## config.mk

```make
export PLATFORM = ihp-sg13g2
export DESIGN_NAME = id_ex_latch
export DESIGN_NICKNAME = d
export VERILOG_FILES = /design/src/rtl/pipeline_pkg.sv /design/src/rtl/halt_drain_fsm.sv /design/src/rtl/id_ex_latch.sv
export SDC_FILE = /design/constraint.sdc
export NUM_CORES = 1
export LEC_CHECK = 0
export ABC_AREA = 1
export BUFFER_PORTS_ARGS = -buffer_cell sg13g2_buf_2
export CAP_MARGIN = 40
export CORE_AREA = 18 18 169 232
export DETAILED_ROUTE_END_ITERATION = 16
export DIE_AREA = 0 0 187 250
export GPL_ROUTABILITY_DRIVEN = 0
export PLACE_DENSITY_LB_ADDON = 0.3
export SLEW_MARGIN = 25
export SYNTH_ARGS = -nofsm -noshare
export SYNTH_HDL_FRONTEND = slang
export SYNTH_HIERARCHICAL = 1
export SYNTH_SLANG_ARGS = --single-unit
export TNS_END_PERCENT = 50
```

## constraint.sdc

```tcl
create_clock -name i_clock -period 3.9 [get_ports i_clock]
set_clock_uncertainty 0.05 [all_clocks]
set_input_delay 0.78 -clock i_clock [delete_from_list [all_inputs] [get_ports i_clock]]
set_output_delay 0.78 -clock i_clock [all_outputs]
set_load 0.005 [all_outputs]
```

## src/rtl/pipeline_pkg.sv

```systemverilog
// ---------------------------------------------------------------------------
// pipeline_pkg
// Definitions shared by the decode/execute boundary of the pipeline.
// Contents:
//   - default field widths, common with unit_control
//   - the bubble fill value (a bubble is every field zero)
//   - the halt-drain FSM state encoding
// ---------------------------------------------------------------------------
package pipeline_pkg;

  localparam int NB_PC       = 32;
  localparam int NB_DATA     = 32;
  localparam int NB_REG      = 5;
  localparam int NB_EX_CTRL  = 7;
  localparam int NB_MEM_CTRL = 6;
  localparam int NB_WB_CTRL  = 3;

  // Replicated across every field of the register bank to form a bubble.
  // Keeping it a single bit lets the bank stay parameterised in width.
  localparam logic BUBBLE_FILL = 1'b0;

  typedef enum logic [1:0] {
    RUN    = 2'b00,
    DRAIN  = 2'b01,
    HALTED = 2'b10
  } drain_state_e;

endpackage

```

## src/rtl/halt_drain_fsm.sv

```systemverilog
// ---------------------------------------------------------------------------
// halt_drain_fsm
// Tracks HALT through the back end of the pipeline. Once a HALT reaches the
// decode/execute boundary, the instructions already in EX/MEM/WB must retire.
// After that the pipeline reports itself halted. It also tells the register
// bank when to load a bubble instead of the decode-stage instruction.
// Ports:
//   i_clock          rising-edge clock
//   i_reset          asynchronous active-high reset
//   i_enable         advance this cycle; 0 freezes state and counter
//   i_flush          squash the decode-stage instruction
//   i_halt_detected  decode-stage instruction is HALT
//   o_bubble         bank should load a bubble on the next enabled edge
//   o_halt_pending   drain in progress or halted
//   o_halted         every instruction older than HALT has retired
// ---------------------------------------------------------------------------
module halt_drain_fsm
  import pipeline_pkg::*;
#(
  parameter int DRAIN_CYCLES = 3
) (
  input  logic i_clock,
  input  logic i_reset,
  input  logic i_enable,
  input  logic i_flush,
  input  logic i_halt_detected,
  output logic o_bubble,
  output logic o_halt_pending,
  output logic o_halted
);

  // The counter holds the number of further enabled edges to spend in DRAIN
  // after the current one. That makes HALTED arrive DRAIN_CYCLES edges after
  // the capture edge.
  localparam logic [1:0] DRAIN_LOAD = 2'(DRAIN_CYCLES - 1);

  drain_state_e state_q, state_d;
  logic [1:0]   count_q, count_d;

  // State and drain counter; reset forces RUN immediately.
  always_ff @(posedge i_clock or posedge i_reset) begin
    if (i_reset) begin
      state_q <= RUN;
      count_q <= 2'd0;
    end else begin
      state_q <= state_d;
      count_q <= count_d;
    end
  end

  // Next state. Nothing moves while disabled. Flush outranks HALT, so a
  // squashed HALT never starts a drain. The counter is only loaded in RUN
  // and only decremented in DRAIN, so it cannot wrap.
  always_comb begin
    state_d = state_q;
    count_d = count_q;
    if (i_enable) begin
      unique case (state_q)
        RUN: begin
          if (!i_flush && i_halt_detected) begin
            state_d = DRAIN;
            count_d = DRAIN_LOAD;
          end
        end
        DRAIN: begin
          if (count_q == 2'd0) begin
            state_d = HALTED;
          end else begin
            count_d = count_q - 2'd1;
          end
        end
        HALTED: begin
          state_d = HALTED;
        end
        default: begin
          state_d = RUN;
          count_d = 2'd0;
        end
      endcase
    end
  end

  // The bubble request depends on the inputs: the bank needs it on the same
  // edge as the flush or HALT. The status flags come only from the state
  // register.
  always_comb begin
    o_bubble       = (state_q != RUN) || i_flush || i_halt_detected;
    o_halt_pending = (state_q != RUN);
    o_halted       = (state_q == HALTED);
  end

endmodule

```

## src/rtl/id_ex_latch.sv

```systemverilog
// ---------------------------------------------------------------------------
// id_ex_latch
// Pipeline register between decode and execute. On every enabled edge it
// captures the EX/MEM/WB control bundles, operands, immediate, register
// indices and PC+4. A bubble (all zeros) replaces the instruction on flush,
// on HALT, and for the whole drain/halted period.
// Ports:
//   i_clock, i_reset          rising-edge clock, asynchronous active-high reset
//   i_enable                  advance the pipeline; 0 holds everything
//   i_flush                   squash the decode-stage instruction
//   i_halt_detected           decode-stage instruction is HALT
//   i_EX/M/WB_control         control bundles from unit_control
//   i_pc                      PC+4 of the decode-stage instruction
//   i_data_a/b, i_immediate   operands and extended immediate
//   i_rs/rt/rd/shamt          instruction fields
//   o_*                       registered copies of the above
//   o_halt_pending, o_halted  halt-drain status for the debug unit
// ---------------------------------------------------------------------------
module id_ex_latch
  import pipeline_pkg::*;
#(
  parameter int NB_PC        = pipeline_pkg::NB_PC,
  parameter int NB_DATA      = pipeline_pkg::NB_DATA,
  parameter int NB_REG       = pipeline_pkg::NB_REG,
  parameter int NB_EX_CTRL   = pipeline_pkg::NB_EX_CTRL,
  parameter int NB_MEM_CTRL  = pipeline_pkg::NB_MEM_CTRL,
  parameter int NB_WB_CTRL   = pipeline_pkg::NB_WB_CTRL,
  parameter int DRAIN_CYCLES = 3
) (
  input  logic                   i_clock,
  input  logic                   i_reset,
  input  logic                   i_enable,
  input  logic                   i_flush,
  input  logic [NB_EX_CTRL-1:0]  i_EX_control,
  input  logic [NB_MEM_CTRL-1:0] i_M_control,
  input  logic [NB_WB_CTRL-1:0]  i_WB_control,
  input  logic                   i_halt_detected,
  input  logic [NB_PC-1:0]       i_pc,
  input  logic [NB_DATA-1:0]     i_data_a,
  input  logic [NB_DATA-1:0]     i_data_b,
  input  logic [NB_DATA-1:0]     i_immediate,
  input  logic [NB_REG-1:0]      i_rs,
  input  logic [NB_REG-1:0]      i_rt,
  input  logic [NB_REG-1:0]      i_rd,
  input  logic [NB_REG-1:0]      i_shamt,
  output logic [NB_EX_CTRL-1:0]  o_EX_control,
  output logic [NB_MEM_CTRL-1:0] o_M_control,
  output logic [NB_WB_CTRL-1:0]  o_WB_control,
  output logic [NB_PC-1:0]       o_pc,
  output logic [NB_DATA-1:0]     o_data_a,
  output logic [NB_DATA-1:0]     o_data_b,
  output logic [NB_DATA-1:0]     o_immediate,
  output logic [NB_REG-1:0]      o_rs,
  output logic [NB_REG-1:0]      o_rt,
  output logic [NB_REG-1:0]      o_rd,
  output logic [NB_REG-1:0]      o_shamt,
  output logic                   o_halt_pending,
  output logic                   o_halted
);

  // All captured fields travel as one flat vector. This keeps the bubble
  // mux and the register a single statement each.
  localparam int NB_BANK = NB_EX_CTRL + NB_MEM_CTRL + NB_WB_CTRL + NB_PC
                         + 3 * NB_DATA + 4 * NB_REG;

  logic               bubble;
  logic [NB_BANK-1:0] bank_in;
  logic [NB_BANK-1:0] bank_d;
  logic [NB_BANK-1:0] bank_q;

  halt_drain_fsm #(
    .DRAIN_CYCLES (DRAIN_CYCLES)
  ) u_halt_drain_fsm (
    .i_clock         (i_clock),
    .i_reset         (i_reset),
    .i_enable        (i_enable),
    .i_flush         (i_flush),
    .i_halt_detected (i_halt_detected),
    .o_bubble        (bubble),
    .o_halt_pending  (o_halt_pending),
    .o_halted        (o_halted)
  );

  assign bank_in = {i_EX_control, i_M_control, i_WB_control, i_pc,
                    i_data_a, i_data_b, i_immediate,
                    i_rs, i_rt, i_rd, i_shamt};

  // A bubble replaces the instruction while a flush, HALT, drain or halt is
  // in effect.
  always_comb begin
    bank_d = bank_in;
    if (bubble) begin
      bank_d = {NB_BANK{BUBBLE_FILL}};
    end
  end

  // The bank only advances on enabled edges. Reset clears it immediately.
  always_ff @(posedge i_clock or posedge i_reset) begin
    if (i_reset) begin
      bank_q <= {NB_BANK{BUBBLE_FILL}};
    end else if (i_enable) begin
      bank_q <= bank_d;
    end
  end

  assign {o_EX_control, o_M_control, o_WB_control, o_pc,
          o_data_a, o_data_b, o_immediate,
          o_rs, o_rt, o_rd, o_shamt} = bank_q;

endmodule

```

## ihp-sg13g2_excerpts/config.mk

```make
# Excerpt of ihp-sg13g2/config.mk
# A value set with ?= is a default, which the design's own settings replace.
export DONT_USE_CELLS += \
sg13g2_lgcp_1 \
sg13g2_sighold \
sg13g2_slgcp_1 \
sg13g2_dfrbp_2
export IO_PLACER_V ?= Metal2
export IO_PLACER_H ?= Metal3
export CORE_MARGIN ?= 17.5
export PLACE_DENSITY ?= 0.65
export MIN_ROUTING_LAYER    ?= Metal2
export MAX_ROUTING_LAYER    ?= Metal5
```

## ihp-sg13g2_excerpts/tech.lef

```lef
# Excerpt of ihp-sg13g2/lef/sg13g2_tech.lef
LAYER Metal2
  TYPE ROUTING ;
  DIRECTION VERTICAL ;
  PITCH 0.48 ;
  WIDTH 0.20 ;
END Metal2
LAYER Metal3
  TYPE ROUTING ;
  DIRECTION HORIZONTAL ;
  PITCH 0.42 ;
  WIDTH 0.20 ;
END Metal3
LAYER Metal4
  TYPE ROUTING ;
  DIRECTION VERTICAL ;
  PITCH 0.48 ;
  WIDTH 0.20 ;
END Metal4
LAYER Metal5
  TYPE ROUTING ;
  DIRECTION HORIZONTAL ;
  PITCH 0.42 ;
  WIDTH 0.20 ;
END Metal5
# Excerpt of ihp-sg13g2/lef/sg13g2_stdcell.lef
SITE CoreSite
  CLASS CORE ;
  SIZE 0.48 BY 3.78 ;
END CoreSite
```

## ihp-sg13g2_excerpts/setRC.tcl

```tcl
# Excerpt of ihp-sg13g2/setRC.tcl
# kohm/um and pF/um, for estimates until the routed wires are extracted.
set_layer_rc -layer Metal2 -resistance 2.53519E-03 -capacitance 1.69121E-04
set_layer_rc -layer Metal3 -resistance 1.54329E-03 -capacitance 1.82832E-04
set_layer_rc -layer Metal4 -resistance 6.31424E-04 -capacitance 1.66454E-04
set_layer_rc -layer Metal5 -resistance 6.84051E-04 -capacitance 8.57431E-05
set_wire_rc -signal -resistance 2.07259E-03 -capacitance 1.73072E-04
set_wire_rc -clock -resistance 2.48603E-03 -capacitance 1.44812E-04
```

## ihp-sg13g2_excerpts/cells.lib

```liberty
/* An excerpt, not the whole library; the values are those that the flow read. It holds, for a
   selection of cell families, the type with the most instances after synthesis of run 1. Some cells
   of the worst setup path after layout of run 1 are included. Some of that path's arcs have their
   delay table, in full. Further tables are examples, with their first few index points only.
   Everything else is left out. */
/* ihp-sg13g2/lib/sg13g2_stdcell_typ_1p20V_25C.lib */
library (sg13g2_stdcell_typ_1p20V_25C) {
  delay_model : table_lookup;
  capacitive_load_unit (1,pf);
  leakage_power_unit : "1pW";
  time_unit : "1ns";
  voltage_unit : "1V";
  nom_temperature : 25;
  nom_voltage : 1.2;
  operating_conditions (sg13g2_stdcell_typ_1p20V_25C) {
    process : 1;
    temperature : 25;
    voltage : 1.2;
  }
  power_lut_template (POWER_7x7ds1) {
    variable_1 : input_transition_time;
    variable_2 : total_output_net_capacitance;
  }
  lu_table_template (TIMING_DELAY_7x7ds1) {
    variable_1 : input_net_transition;
    variable_2 : total_output_net_capacitance;
  }
  power_lut_template (passive_POWER_7x1ds1) {
    variable_1 : input_transition_time;
  }
  cell (sg13g2_a21oi_1) {
    area : 9.072;
    cell_leakage_power : 114.477;
    pin (Y) {
      direction : "output";
      function : "!((A1*A2)+B1)";
    }
    pin (A1) {
      direction : "input";
      capacitance : 0.00301392;
    }
    pin (A2) {
      direction : "input";
      capacitance : 0.00304949;
    }
    pin (B1) {
      direction : "input";
      capacitance : 0.00287829;
    }
  }
  cell (sg13g2_buf_8) {
    area : 23.5872;
    cell_leakage_power : 692.69;
    pin (X) {
      direction : "output";
      function : "A";
    }
    pin (A) {
      direction : "input";
      capacitance : 0.00856578;
    }
  }
  cell (sg13g2_dfrbpq_1) {
    area : 48.9888;
    cell_leakage_power : 510.516;
    pin (Q) {
      direction : "output";
      function : "IQ";
    }
    pin (CLK) {
      direction : "input";
      capacitance : 0.00276968;
      internal_power () {
        rise_power (passive_POWER_7x1ds1) {
          index_1 ("0.0186, 0.0966");
          values ( \
            "0.0110468, 0.0106605" \
          );
        }
      }
    }
    pin (D) {
      direction : "input";
      capacitance : 0.00141962;
    }
    pin (RESET_B) {
      direction : "input";
      capacitance : 0.00508666;
    }
    ff (IQ,IQN) {
      clear : "RESET_B'";
      clocked_on : "CLK";
      next_state : "D";
    }
  }
  cell (sg13g2_inv_4) {
    area : 10.8864;
    pin (Y) {
      direction : "output";
      function : "!(A)";
      timing () {
        related_pin : "A";
        timing_sense : negative_unate;
        timing_type : combinational;
        cell_rise (TIMING_DELAY_7x7ds1) {
          index_1 ("0.0186, 0.0966, 0.174, 0.3294, 0.6408, 1.263, 2.5074");
          index_2 ("0.001, 0.0936, 0.156, 0.2592, 0.432, 0.72, 1.2");
          values ( \
            "0.01671, 0.0844096, 0.127816, 0.19952, 0.319393, 0.519524, 0.852236", \
            "0.031066, 0.126824, 0.17191, 0.243966, 0.363921, 0.563875, 0.897199", \
            "0.0379709, 0.16034, 0.210845, 0.285806, 0.406411, 0.6062, 0.939507", \
            "0.0459545, 0.212193, 0.275806, 0.363018, 0.491678, 0.694287, 1.02737", \
            "0.0547583, 0.287164, 0.373185, 0.487323, 0.642389, 0.864387, 1.20605", \
            "0.0626853, 0.384039, 0.507319, 0.662527, 0.868879, 1.14411, 1.53181", \
            "0.0663318, 0.503964, 0.678712, 0.903827, 1.19042, 1.56368, 2.05668" \
          );
        }
      }
    }
    pin (A) {
      direction : "input";
      capacitance : 0.0112211;
    }
  }
  cell (sg13g2_nand2_1) {
    area : 7.2576;
    cell_leakage_power : 81.2456;
    pin (Y) {
      direction : "output";
      function : "!(A*B)";
      internal_power () {
        related_pin : "B";
        rise_power (POWER_7x7ds1) {
          index_1 ("0.0186, 0.0966");
          index_2 ("0.001, 0.0234, 0.039");
          values ( \
            "0.00191815, 0.00206323, 0.00203896", \
            "0.00176814, 0.00192937, 0.00193448" \
          );
        }
      }
    }
    pin (A) {
      direction : "input";
      capacitance : 0.00288593;
    }
    pin (B) {
      direction : "input";
      capacitance : 0.00297812;
    }
  }
  cell (sg13g2_nand3_1) {
    area : 9.072;
    pin (Y) {
      direction : "output";
      function : "!(A*B*C)";
      timing () {
        related_pin : "A";
        timing_sense : negative_unate;
        timing_type : combinational;
        cell_fall (TIMING_DELAY_7x7ds1) {
          index_1 ("0.0186, 0.0966, 0.174, 0.3294, 0.6408, 1.263, 2.5074");
          index_2 ("0.001, 0.0234, 0.039, 0.0648, 0.108, 0.18, 0.3");
          values ( \
            "0.0439296, 0.180243, 0.273306, 0.426913, 0.684112, 1.11264, 1.82685", \
            "0.0694206, 0.217081, 0.310674, 0.464647, 0.722055, 1.15111, 1.86538", \
            "0.0856332, 0.252329, 0.347774, 0.502035, 0.759518, 1.18809, 1.90242", \
            "0.108146, 0.311207, 0.416124, 0.575859, 0.834069, 1.2623, 1.97746", \
            "0.140848, 0.401689, 0.527262, 0.708536, 0.98259, 1.41476, 2.12781", \
            "0.187646, 0.531913, 0.692326, 0.915855, 1.23504, 1.70455, 2.43509", \
            "0.254861, 0.712685, 0.926169, 1.21319, 1.61689, 2.17871, 2.99382" \
          );
        }
      }
    }
    pin (A) {
      direction : "input";
      capacitance : 0.00287977;
    }
    pin (B) {
      direction : "input";
      capacitance : 0.00300949;
    }
    pin (C) {
      direction : "input";
      capacitance : 0.00297917;
    }
  }
  cell (sg13g2_nor2_2) {
    area : 10.8864;
    cell_leakage_power : 165.861;
    pin (Y) {
      direction : "output";
      function : "!(A+B)";
    }
    pin (A) {
      direction : "input";
      capacitance : 0.00580332;
    }
    pin (B) {
      direction : "input";
      capacitance : 0.00560432;
    }
  }
}
```

# [Yosys cells after proc, flatten, opt, wreduce, memory -nomap -nowiden]
# Cells that the tools add are included.
# Widths: inputs -> output; s select.
[op_classes] div=0 n_bitwise=1 n_mul=0 eq_ne=5 order_cmp=0 reduce_logical=9 n_addsub=1 muxes=7 shift=0
[op_table] cell="$mux 164" count=1
[op_table] cell="$pmux 2 s3" count=2
[op_table] cell="$mux 2" count=4
[op_table] cell="$logic_not 2->1" count=2
[op_table] cell="$ne 2x1->1 const B" count=2
[op_table] cell="$reduce_and 4->1" count=1
[op_table] cell="$reduce_and 3->1" count=1
[op_table] cell="$eq 2x1->1 const B" count=1
[op_table] cell="$eq 2x2->1 const B" count=1
[op_table] cell="$logic_or 1x1->1" count=2
[op_table] cell="$ne 2x2->1 const B" count=1
[op_table] cell="$reduce_bool 2->1" count=1
[op_table] cell="$sub 2x1->2 const B" count=1
[op_table] cell="$logic_and 1x1->1" count=1
[op_table] cell="$logic_not 1->1" count=1
[op_table] cell="$not 1->1" count=1
[word_totals] mem_bits_ro=0 latchBits=0 output_inout_bits=166 regBits=168 ramBits=0 mem_count=0

# [Logic depth before layout (Yosys ltp)]
# Gate-level depths: netlist of run 1.
[depth] word_depth=4 depth_mapped=7 mapped_depth_nobuf=7

# [Modules after synthesis]
# Netlist of run 1, hierarchy kept.
[modules_own_cells] mod="id_ex_latch" seq_area_each_um2=8034.2 cells_each=714 area_each_um2=13945.5 n_inst=1
[modules_own_cells] mod="halt_drain_fsm" seq_area_each_um2=196.0 cells_each=38 area_each_um2=489.9 n_inst=1

# [Least setup slack after synthesis of run 1]
# Ideal clock, no wire load.
[synth_path] path_type="input port to flip-flop" startpoint="input port i_flush" endpoint="register bank_q[0]" arrival_ns=1.272 setup_slack_ns=2.462 cell_stages=7 setup_ns=0.117 path_cell_list="inv_2 > nand3b_1 > inv_4 > buf_16 > buf_4 > nand3_1 > nand2_1"
[synth_between] elab_chain_len=3
[synth_rtl] element="from (decl)" line_no="id_ex_latch.sv:33" source="input logic i_flush,"
[synth_rtl] element="$logic_or 1x1->1 (2 in a row)" line_no="halt_drain_fsm.sv:87" source="o_bubble = (state_q != RUN) || i_flush || i_halt_detected;"
[synth_rtl] element="named net bubble" line_no="id_ex_latch.sv:66" source="logic bubble;"
[synth_rtl] element="$mux 164" line_no="id_ex_latch.sv:92" source="if (bubble) begin"
[synth_rtl] element="to (signal assigned)" line_no="id_ex_latch.sv:100" source="bank_q <= {NB_BANK{BUBBLE_FILL}};"
[synth_rtl] element="to (signal assigned)" line_no="id_ex_latch.sv:102" source="bank_q <= bank_d;"
[synth_rtl] element="to (decl)" line_no="id_ex_latch.sv:69" source="logic [NB_BANK-1:0] bank_q;"
# The timed path passes the listed nets, and every way through them passes these cells.
# A chain may end at the register's enable or synchronous reset.

# [Worst setup path in the final report of run 1]
[layout_path] startpoint="input port i_flush" endpoint="register bank_q[161]"
# Same word-level chain as after synthesis.

# [The excerpt's cells in the synthesized netlist of run 1]
[synth_cells_by_type] lib_cell="nand2_1" count=229 total_area_um2=1662.0
[synth_cells_by_type] lib_cell="dfrbpq_1" count=168 total_area_um2=8230.1
[synth_cells_by_type] lib_cell="nand3_1" count=164 total_area_um2=1487.8
[synth_cells_by_type] lib_cell="buf_8" count=35 total_area_um2=825.6
[synth_cells_by_type] lib_cell="nor2_2" count=5 total_area_um2=54.4
[synth_cells_by_type] lib_cell="a21oi_1" count=5 total_area_um2=45.4
[synth_cells_by_type] lib_cell="inv_4" count=3 total_area_um2=32.7
[synth_cells_by_type] lib_cell="other types (11)" count=143 total_area_um2=2097.4
[synth_cells_by_type] lib_cell="total" count=752 total_area_um2=14435.4

# [Worst setup path after layout of run 1, arc by arc]
# With extracted wires. A load is pins plus wire; the timer also models wire resistance, so a delay can differ from the table's value at that load.
[layout_path_start] path_type="input port to flip-flop" input_arrival_ns=0.7800
[layout_path_arcs] lib_cell="buf_2" arc="A->X" edge_in_out="fall->fall" input_wire_delay_ns=0.0000 input_transition_ns=0.0001 fanout=1 output_load_pF=0.0062 cell_delay_ns=0.0593
[layout_path_arcs] lib_cell="inv_2" arc="A->Y" edge_in_out="fall->rise" input_wire_delay_ns=0.0000 input_transition_ns=0.0221 fanout=2 output_load_pF=0.0109 cell_delay_ns=0.0331
[layout_path_arcs] lib_cell="nand3b_1" arc="C->Y" edge_in_out="rise->fall" input_wire_delay_ns=0.0001 input_transition_ns=0.0290 fanout=1 output_load_pF=0.0169 cell_delay_ns=0.1605
[layout_path_arcs] lib_cell="inv_4" arc="A->Y" edge_in_out="fall->rise" input_wire_delay_ns=0.0003 input_transition_ns=0.1671 fanout=6 output_load_pF=0.0278 cell_delay_ns=0.0717
[layout_path_arcs] lib_cell="buf_1" arc="A->X" edge_in_out="rise->rise" input_wire_delay_ns=0.0003 input_transition_ns=0.0582 fanout=8 output_load_pF=0.0531 cell_delay_ns=0.2137
[layout_path_arcs] lib_cell="buf_1" arc="A->X" edge_in_out="rise->rise" input_wire_delay_ns=0.0030 input_transition_ns=0.2209 fanout=7 output_load_pF=0.0266 cell_delay_ns=0.1891
[layout_path_arcs] lib_cell="buf_1" arc="A->X" edge_in_out="rise->rise" input_wire_delay_ns=0.0004 input_transition_ns=0.1154 fanout=8 output_load_pF=0.0289 cell_delay_ns=0.1697
[layout_path_arcs] lib_cell="buf_1" arc="A->X" edge_in_out="rise->rise" input_wire_delay_ns=0.0002 input_transition_ns=0.1239 fanout=8 output_load_pF=0.0353 cell_delay_ns=0.1897
[layout_path_arcs] lib_cell="nand3_1" arc="A->Y" edge_in_out="rise->fall" input_wire_delay_ns=0.0008 input_transition_ns=0.1496 fanout=1 output_load_pF=0.0032 cell_delay_ns=0.0961
[layout_path_arcs] lib_cell="nand2_1" arc="A->Y" edge_in_out="fall->rise" input_wire_delay_ns=0.0000 input_transition_ns=0.0734 fanout=1 output_load_pF=0.0058 cell_delay_ns=0.0543
[layout_path_end] arrival_ns=2.0225 required_ns=4.0930 setup_slack_ns=2.0705

==> results of run 1 <==
## metal layers
metal	track usage [%]	up-vias	share of wire, %	routed length, microns
Metal1	-	3434	-	-
Metal4	0	0	1.1	368
Metal2	20.6	2902	48	16200
Metal3	16.8	71	51	17100
Metal5	0	-	0	0
## stage by stage
step | std cells | hold WS [ps] | area, sq um
after CTS | 1192 | 242 | 18200
after detailed placement | 1135 | 234 | 16600
final | 1192 | 240 | 18200
after global routing | 1192 | 256 | 18200
after floorplan | 752 | 228 | 14400
after global placement | 1135 | 231 | 16600
## state kept, by name, summed over array words and instances (netlist names)
| signal | count |
|---|---|
| bank_q | 164 |
| u_halt_drain_fsm/count_q | 2 |
| u_halt_drain_fsm/state_q | 2 |
## final cells by class
type | count | area (sq um) | share of cell area, %
Clock buffer | 49 | 1500 | 8.28
Multi-Input combinational cell | 520 | 4520 | 24.9
Timing Repair Buffer | 438 | 3790 | 20.9
Clock inverter | 8 | 43.5 | 0.240
Sequential cell | 168 | 8230 | 45.3
Inverter | 9 | 79.8 | 0.440
## final timing paths
| kind | to | slack, ps | cells past startpoint |
|---|---|---|---|
| min in group asynchronous | u_halt_drain_fsm/state_q[1] | 660 | 2 |
| min | bank_q[140] | 240 | 2 |
| min reg2reg | bank_q[140] | 240 | 2 |
| max in group asynchronous | bank_q[12] | 2110 | 6 |
| max reg2reg | bank_q[161] | 2160 | 9 |
| max | bank_q[161] | 2070 | 10 |
## cells by family after synthesis
| logic type | count (synthesis) | share of synthesized area, % |
|---|---|---|
| compound gates | 6 | 0.377 |
| buf+inv | 64 | 11.7 |
| flops | 168 | 57.0 |
| simple gates | 514 | 30.9 |
## Yosys cell counts (all sizes together)
| cell | count | area, sq um |
|---|---|---|
| dfrbpq | 168 | 8230 |
| inv | 9 | 79.8 |
| o21ai | 1 | 9.07 |
| buf | 55 | 1610 |
| nand3b | 1 | 12.7 |
| nand2b | 1 | 9.07 |
| nor2 | 6 | 61.7 |
| nand2 | 341 | 2880 |
| a21oi | 5 | 45.4 |
| nand3 | 164 | 1490 |
| nor3 | 1 | 9.07 |
## critical path, cell delays in order
cell	delay, ps
sg13g2_buf_2	60
sg13g2_inv_2	30
sg13g2_nand3b_1	160
sg13g2_inv_4	70
sg13g2_buf_1	210
sg13g2_buf_1	190
sg13g2_buf_1	170
sg13g2_buf_1	190
sg13g2_nand3_1	100
sg13g2_nand2_1	50
## power by group
| part | internal [mW] | switching (mW) |
|---|---|---|
| combinational | 0.208 | 0.259 |
| clock | 1.22 | 0.560 |
| sequential | 2.56 | 0.0746 |
| total | 3.99 | 0.894 |
## cells in the final DEF, fill, tap and decap left out, drive strengths merged
cell type and n:
a21oi 5, buf 487, dfrbpq 168, inv 17
nand2 341, nand2b 1, nand3 164, nand3b 1
nor2 6, nor3 1, o21ai 1
==> impl_metrics.csv, run 1 <==
group,metric,value,unit
detailed_routing,final_antenna_net_count,0,
finish,area.growth.synth_to_final,25.8,%
die,num_rows,56,
die,dieWidth,187,microns
finish,finalNetCount,1355,
power_and_ir_drop,peakVddDrop,0.00381,V
die,design.die.area,46800,sq um
synth,ys_warn_count,4,
hold_path,holdCritPathClass,"flip-flop to flip-flop",
die,pin_count,335,
setup_path,critical_path.reg2reg.startpoint,"u_halt_drain_fsm/state_q[1]",
synth,post_synthesis_net_count,921,
power_and_ir_drop,power.static_leakage,989,nW
clock_network,cts-buffers-inserted,49,
sta,timing_hold_violations_final,0,
sta,max_freq,0.547,GHz
die,die-height,250,microns
setup_path,worst-setup-path-type,"primary input to flip-flop",
power_and_ir_drop,powerDensity,269,nW/um^2
die,coreArea,31900,sq um
sta,final_ws_setup,2070,ps
clock_network,post_cts_hold_buffer_count,0,
finish,n_fill_cell,1703,
sta,fanout_violations,1,
hold_path,min_delay_startpoint,"bank_q[140]",
synth,gate_count_post_synth,752,
die,initial_core_util,45.2,%
placement,port_buffers,334,
setup_path,setup.worst_path.start_class,"primary input",
sta,final-setup-viol-count,0,
sta,finalSetupTns,0,ps
sta,least_margin_pin_slew,258,ps
detailed_routing,routed_wirelength_normalized_by_instance_count,28.2,microns
synth,netlist-cell-type-count,18,
clock_network,worst_skew_pair.late_latency,370,ps
synth,synthesis.area,14400,sq um
global_routing,grt_antenna_before_repair,0,
clock_network,cts_resized,0,
synth,ys_ff_latch,168,
setup_path,path_max_fanout,8,
power_and_ir_drop,report.power.total,4.88,mW
finish,final_layout_size_suffix_gt1_share,42.5,%
detailed_routing,via_count,6407,
clock_network,deepest_clock_path_buffer_count,3,
global_routing,grt_remaining_overflow,0,
run,max_cap_viol_count,0,
clock_network,clk_pin_slew_worst_paths,30,ps
sta,final.min_clock_period,1830,ps
global_routing,grtUsageTotal,9.28,%
placement,place_hpwl,27.4,mm
detailed_routing,drt_first_pass_iters,4,
setup_path,worstPathRequired,4090,ps
detailed_routing,via_per_inst,5.38,
synth,post_synth.cell_area_avg,19.2,sq um
detailed_routing,route.final.wire_length,33.7,mm
outcome,run_status,"finished, violations left",
finish,number_of_antenna_diodes,0,
finish,final_core_utilization,56.9,%
detailed_routing,drcViolationCount,0,
global_routing,via_count_of_the_first_global_routing_pass,6893,
sta,grt_setup_unrepaired,"no",
clock_network,post_cts.repair.setup_buffers,0,
setup_path,cp.arrival,2020,ps
clock_network,clock_sink_count,168,
sta,period_share,46.9,%
clock_network,cts_max_level,5,
synth,seq_area_frac_synth,57.0,%
global_routing,pin_count_of_the_biggest_net_entering_global_routing,17,
sta,slew-limit-headroom,89.7,%
clock_network,clock_tree.root_cell,"sg13g2_buf_8",
die,num_tap_cells,0,
setup_path,crit_path_end_kind,"flip-flop",
setup_path,worstSetupStartpoint,"i_flush",
outcome,violations,"max-fanout violations",
sta,report.final.slew_viol_count,0,
clock_network,cts_tree,"done",
global_routing,wire_length_of_the_first_global_routing_pass,49.1,mm
placement,place_worst_setup_slack,1710,ps
detailed_routing,first_iter_violations,294,
(Power assumes the default switching activity.)
==> inputs of run 2 (changes only) <==
==> constraint.sdc (replaced) <==
create_clock -name i_clock -period 1.6 [get_ports i_clock]
set_clock_uncertainty 0.05 [all_clocks]
set_input_delay 0.32 -clock i_clock [delete_from_list [all_inputs] [get_ports i_clock]]
set_output_delay 0.32 -clock i_clock [all_outputs]
set_load 0.005 [all_outputs]
==> run 2 against run 1 <==
Effect of this change: routed wire length rose by 1.8%; design area increased by 2.0%; largest power group unchanged; critical path depth is 3 lower; highest routed layer unchanged; the run still ends with max-fanout violations unresolved; die area did not move; critical path type is now flip-flop to flip-flop; global-route usage rose by 0.27 points.
==> impl_metrics.csv, run 2 (same netlist as run 1, synthesis figures left out) <==
group,metric,value,unit
sta,final-setup-viol-count,0,
placement,place_hpwl,27.7,mm
power_and_ir_drop,p_seq_share,53.5,%
die,coreArea,31900,sq um
die,initial_core_util,45.2,%
setup_path,path_max_fanout,8,
detailed_routing,final_antenna_net_count,0,
sta,least_margin_pin_slew,259,ps
global_routing,wire_length_of_the_first_global_routing_pass,50.3,mm
die,num_rows,56,
clock_network,clock_tree.root_cell,"sg13g2_buf_8",
finish,final_cell_count_no_fill,1214,
sta,finalSetupTns,0,ps
clock_network,cts_resized,0,
finish,area.growth.synth_to_final,28.3,%
power_and_ir_drop,switching_power,2.22,mW
die,dieWidth,187,microns
clock_network,cts-buffers-inserted,49,
finish,layout_common_cells,"sg13g2_buf_2, sg13g2_nand2_1, sg13g2_dfrbpq_1, sg13g2_nand3_1, sg13g2_nand2_2",
outcome,run_status,"finished, violations left",
placement,port_buffers,334,
sta,slew-limit-headroom,89.7,%
finish,number_of_antenna_diodes,0,
global_routing,grt.metal3_usage,16.5,%
finish,final_layout_size_suffix_gt1_share,43.9,%
detailed_routing,route.final.wire_length,34.3,mm
sta,grt_setup_unrepaired,"no",
power_and_ir_drop,powerDensity,648,nW/um^2
global_routing,grt_busiest_layer,"Metal2",
placement,placed_cells,1157,
power_and_ir_drop,power.static_leakage,968,nW
sta,timing_hold_violations_final,0,
detailed_routing,first_iter_violations,260,
detailed_routing,routed_wirelength_normalized_by_instance_count,28.2,microns
clock_network,clock_sink_count,168,
clock_network,cts_max_level,5,
hold_path,holdCritPathClass,"primary input to flip-flop",
setup_path,worstPathRequired,1800,ps
clock_network,worst_skew_pair.late_latency,360,ps
setup_path,worst-setup-path-type,"flip-flop to flip-flop",
outcome,violations,"max-fanout violations",
die,num_tap_cells,0,
power_and_ir_drop,p_sw_share,18.5,%
global_routing,via_count_of_the_first_global_routing_pass,6905,
clock_network,deepest_clock_path_buffer_count,3,
clock_network,post_cts_hold_buffer_count,0,
sta,fanout_violations,1,
finish,final_common_cell,"sg13g2_buf_2",
sta,period_share,83.2,%
detailed_routing,drcViolationCount,0,
detailed_routing,drt_first_pass_iters,4,
clock_network,post_cts.repair.setup_buffers,0,
setup_path,setup.worst_path.start_class,"flip-flop",
power_and_ir_drop,combPwrFrac,10.1,%
global_routing,grt_antenna_before_repair,0,
die,design.die.area,46800,sq um
global_routing,grtUsageTotal,9.54,%
run,max_cap_viol_count,0,
global_routing,groute.layer.metal2.usage,22.1,%
die,pin_count,335,
global_routing,grtUsagemetal4,0,%
power_and_ir_drop,internal_power,9.78,mW
detailed_routing,via_per_inst,5.32,
setup_path,cp.arrival,1530,ps
global_routing,grt_remaining_overflow,0,
power_and_ir_drop,power.clock.fraction,36.4,%
clock_network,clk_pin_slew_worst_paths,30,ps
finish,finalNetCount,1377,
finish,reg.largest.list,"bank_q x164, u_halt_drain_fsm/count_q x2, u_halt_drain_fsm/state_q x2",
setup_path,crit_path_end_kind,"flip-flop",
sta,final.min_clock_period,1330,ps
clock_network,cts_tree,"done",
global_routing,pin_count_of_the_biggest_net_entering_global_routing,17,
power_and_ir_drop,peakVddDrop,0.0165,V
sta,report.final.slew_viol_count,0,
finish,largest_register_ff_count,164,
sta,max_freq,0.751,GHz
detailed_routing,via_count,6457,
finish,top_register,"bank_q",
die,die-height,250,microns
==> run 2: changes by cell type in the layout (fill, tap and decap cells not counted), sizes merged <==
cell,change
buf,+22
==> run 2: worst max-delay path, cell delays in order, from the launching register on <==
cell             delay [ps]
sg13g2_dfrbpq_1         240
sg13g2_nor2_2           140
sg13g2_nand3b_1         160
sg13g2_inv_4            110
sg13g2_buf_1            150
sg13g2_buf_1            200
sg13g2_nand3_1          110
sg13g2_nand2_1           50
==> run 2: power groups by stage <==
stage          logic [mW]  clock network, mW  registers, mW
6_report             1.21               4.37           6.41
3_3_place_gp         1.20                  0           6.46
4_1_cts              1.22               4.42           6.42
3_5_place_dp         1.21                  0           6.46
5_1_grt              1.34               4.61           6.44
2_1_floorplan       0.732                  0           6.44
==> run 2: per-layer routing <==
metal   wire length, microns  share of wire (%)
Metal4                   343                1.0
Metal3                 16800                 49
Metal2                 17100                 50
Metal5                     0                  0
==> run 2: area by class of cell <==
class | count | area (sq um)
Fill cell | 1730 | 13400
Inverter | 9 | 85.3
Timing Repair Buffer | 460 | 4140
Sequential cell | 168 | 8230
Clock buffer | 49 | 1500
Multi-Input combinational cell | 520 | 4520
Clock inverter | 8 | 43.5
==> run 2: metrics by stage <==
stage	instance area, sq um	utilization, %	power (mW)	hold slack [ps]	setup slack, ps
2_1_floorplan	14400	-	7.17	228	305
3_3_place_gp	17000	53.2	7.66	230	266
3_5_place_dp	17000	53.2	7.67	232	242
4_1_cts	18500	58.1	12.1	49.3	250
5_1_grt	18500	58.1	12.4	44.1	105
6_report	18500	58.1	12.0	75.0	269
==> run 2: path summary, 6_finish.rpt <==
| kind | from | slack, ps | endpoint | cells after the start |
|---|---|---|---|---|
| worst max-delay path | u_halt_drain_fsm/state_q[1] | 270 | bank_q[99] | 7 |
| worst min-delay path | i_data_b[15] | 70 | bank_q[67] | 3 |
| worst max register to register | u_halt_drain_fsm/state_q[1] | 270 | bank_q[99] | 7 |
| worst min register to register | bank_q[13] | 240 | bank_q[13] | 2 |
| max in group asynchronous | i_reset | 860 | bank_q[85] | 4 |
| min in group asynchronous | i_reset | 200 | u_halt_drain_fsm/state_q[0] | 2 |
==> inputs of run 3 (changes only) <==
==> constraint.sdc (replaced) <==
create_clock -name i_clock -period 1.1 [get_ports i_clock]
set_clock_uncertainty 0.05 [all_clocks]
set_input_delay 0.22 -clock i_clock [delete_from_list [all_inputs] [get_ports i_clock]]
set_output_delay 0.22 -clock i_clock [all_outputs]
set_load 0.005 [all_outputs]
==> run 3 against run 2 <==
Effect of this change: the run still ends with max-fanout violations unresolved; register-to-register slack got worse by 240 ps; hold slack worse by 20 ps; die area is the same; routed wire length grew 24%; setup slack worse by 260 ps; clock-buffer cell count stayed put; power is 52% higher; first-iteration DRC count is 140% higher; sequential share of layout area decreased by 6.9 points; via count rose by 23%; core utilization up 11 points; highest routed layer is now Metal5.
==> impl_metrics.csv, run 3 (same netlist as run 1, synthesis figures left out) <==
group,metric,value,unit
setup_path,worst-setup-path-type,"flip-flop to output port",
hold_path,holdCritPathClass,"primary input to async pin",
sta,final.min_clock_period,1090,ps
power_and_ir_drop,power.static_leakage,869,nW
finish,final_common_cell,"sg13g2_buf_2",
die,die-height,250,microns
detailed_routing,drt_first_pass_iters,5,
die,initial_core_util,45.2,%
detailed_routing,via_count,7925,
sta,least_margin_pin_slew,234,ps
placement,place_hpwl,28.6,mm
clock_network,cts-buffers-inserted,49,
die,num_tap_cells,0,
sta,period_share,99.2,%
setup_path,setup.worst_path.start_class,"flip-flop",
power_and_ir_drop,powerDensity,834,nW/um^2
global_routing,via_count_of_the_first_global_routing_pass,8076,
clock_network,deepest_clock_path_buffer_count,3,
global_routing,grtUsageTotal,11.7,%
outcome,violations,"max-fanout violations",
die,pin_count,335,
clock_network,clock_tree.root_cell,"sg13g2_buf_8",
setup_path,path_max_fanout,2,
setup_path,worstPathRequired,830,ps
clock_network,cts_max_level,5,
sta,max_freq,0.916,GHz
power_and_ir_drop,peakVddDrop,0.0216,V
clock_network,clk_pin_slew_worst_paths,30,ps
die,coreArea,31900,sq um
finish,largest_register_ff_count,164,
global_routing,grt_antenna_before_repair,0,
die,dieWidth,187,microns
run,max_cap_viol_count,0,
detailed_routing,final_antenna_net_count,0,
detailed_routing,via_per_inst,5.71,
finish,area.growth.synth_to_final,51.8,%
clock_network,worst_skew_pair.late_latency,370,ps
clock_network,clock_sink_count,168,
die,num_rows,56,
finish,layout_common_cells,"sg13g2_buf_2, sg13g2_nand2_1, sg13g2_dfrbpq_1, sg13g2_nand3_1, sg13g2_dlygate4sd3_1",
finish,finalNetCount,1551,
finish,final_layout_size_suffix_gt1_share,42.9,%
finish,fin_area,21900,sq um
global_routing,grt_remaining_overflow,0,
detailed_routing,route.final.wire_length,42.7,mm
setup_path,crit_path_end_kind,"output port",
sta,fanout_violations,1,
sta,timing_hold_violations_final,0,
die,design.die.area,46800,sq um
finish,top_register,"bank_q",
finish,reg.largest.list,"bank_q x164, u_halt_drain_fsm/count_q x2, u_halt_drain_fsm/state_q x2",
global_routing,wire_length_of_the_first_global_routing_pass,61.7,mm
detailed_routing,drcViolationCount,0,
global_routing,pin_count_of_the_biggest_net_entering_global_routing,17,
detailed_routing,routed_wirelength_normalized_by_instance_count,30.7,microns
sta,final-setup-viol-count,0,
finish,number_of_antenna_diodes,0,
sta,grt_setup_unrepaired,"yes",
clock_network,cts_tree,"done",
sta,report.final.slew_viol_count,0,
sta,slew-limit-headroom,90.7,%
detailed_routing,first_iter_violations,611,
finish,final_core_utilization,68.7,%
outcome,run_status,"finished, violations left",
placement,placed_area,17500,sq um
power_and_ir_drop,report.power.total,18.3,mW
placement,port_buffers,334,
setup_path,cp.arrival,820,ps
[run 3: cell types whose count changed in the layout (fill, tap and decap cells not counted), sizes merged]
cell	before	now
buf	509	519
dlygate4sd3	0	164
[run 3: final timing paths]
kind / to / depth (start not counted) / startpoint / slack (ps)
min in group i_clock: u_halt_drain_fsm/state_q[1] / 3 / i_enable / 110
worst min register to register: bank_q[118] / 2 / bank_q[118] / 240
worst max-delay path: o_halted / 4 / u_halt_drain_fsm/state_q[1] / 9
worst min-delay path: bank_q[22] / 2 / i_reset / 60
max in group asynchronous: bank_q[56] / 5 / i_reset / 480
worst max register to register: bank_q[99] / 8 / u_halt_drain_fsm/state_q[1] / 30
[run 3: repair_timing]
item	4_1_cts	5_1_grt
endpoints found under the hold margin	164	0
setup endpoints to repair	2	84
setup buffers	3	1
hold buffers	164	0
gates resized for setup	8	19
pin swaps	1	5
[run 3: final cells by class]
| type | count | area, sq um |
|---|---|---|
| fill | 1327 | 9990 |
| sequential | 168 | 8230 |
| timing repair buffer | 634 | 7520 |
| multi-input combinational | 520 | 4520 |
| clock buffer | 49 | 1500 |
| inverter | 9 | 94.3 |
| clock inverter | 8 | 43.5 |
[run 3: per-layer routing]
layer | vias up | global-route usage (%) | wire length (microns)
Metal5 | - | 0 | 10
Metal4 | 4 | 0.600 | 2220
Metal3 | 338 | 17.7 | 18400
Metal2 | 3740 | 29.8 | 22000
Metal1 | 3843 | - | -
[run 3: critical path, stage by stage, from the launching register on]
cell             delay (ps)
sg13g2_dfrbpq_2         200
sg13g2_buf_8             80
sg13g2_inv_4             20
sg13g2_nor2_2            70
sg13g2_buf_2             90
[run 3: through the flow]
step	setup TNS [ps]	instances	hold slack (ps)	worst slack, ps
6_report	0	1388	55.3	8.83
5_1_grt	-487	1388	20.9	-47.8
4_1_cts	-26.8	1387	26.8	-14.4
3_5_place_dp	-658	1163	233	-39.8
3_3_place_gp	-64.5	1162	231	-16.7
2_1_floorplan	0	752	228	138
[run 3: power breakdown]
| group | internal (mW) | switching [mW] |
|---|---|---|
| logic | 1.39 | 1.17 |
| registers | 9.07 | 0.257 |
| clock network | 4.33 | 2.04 |
| total | 14.8 | 3.47 |
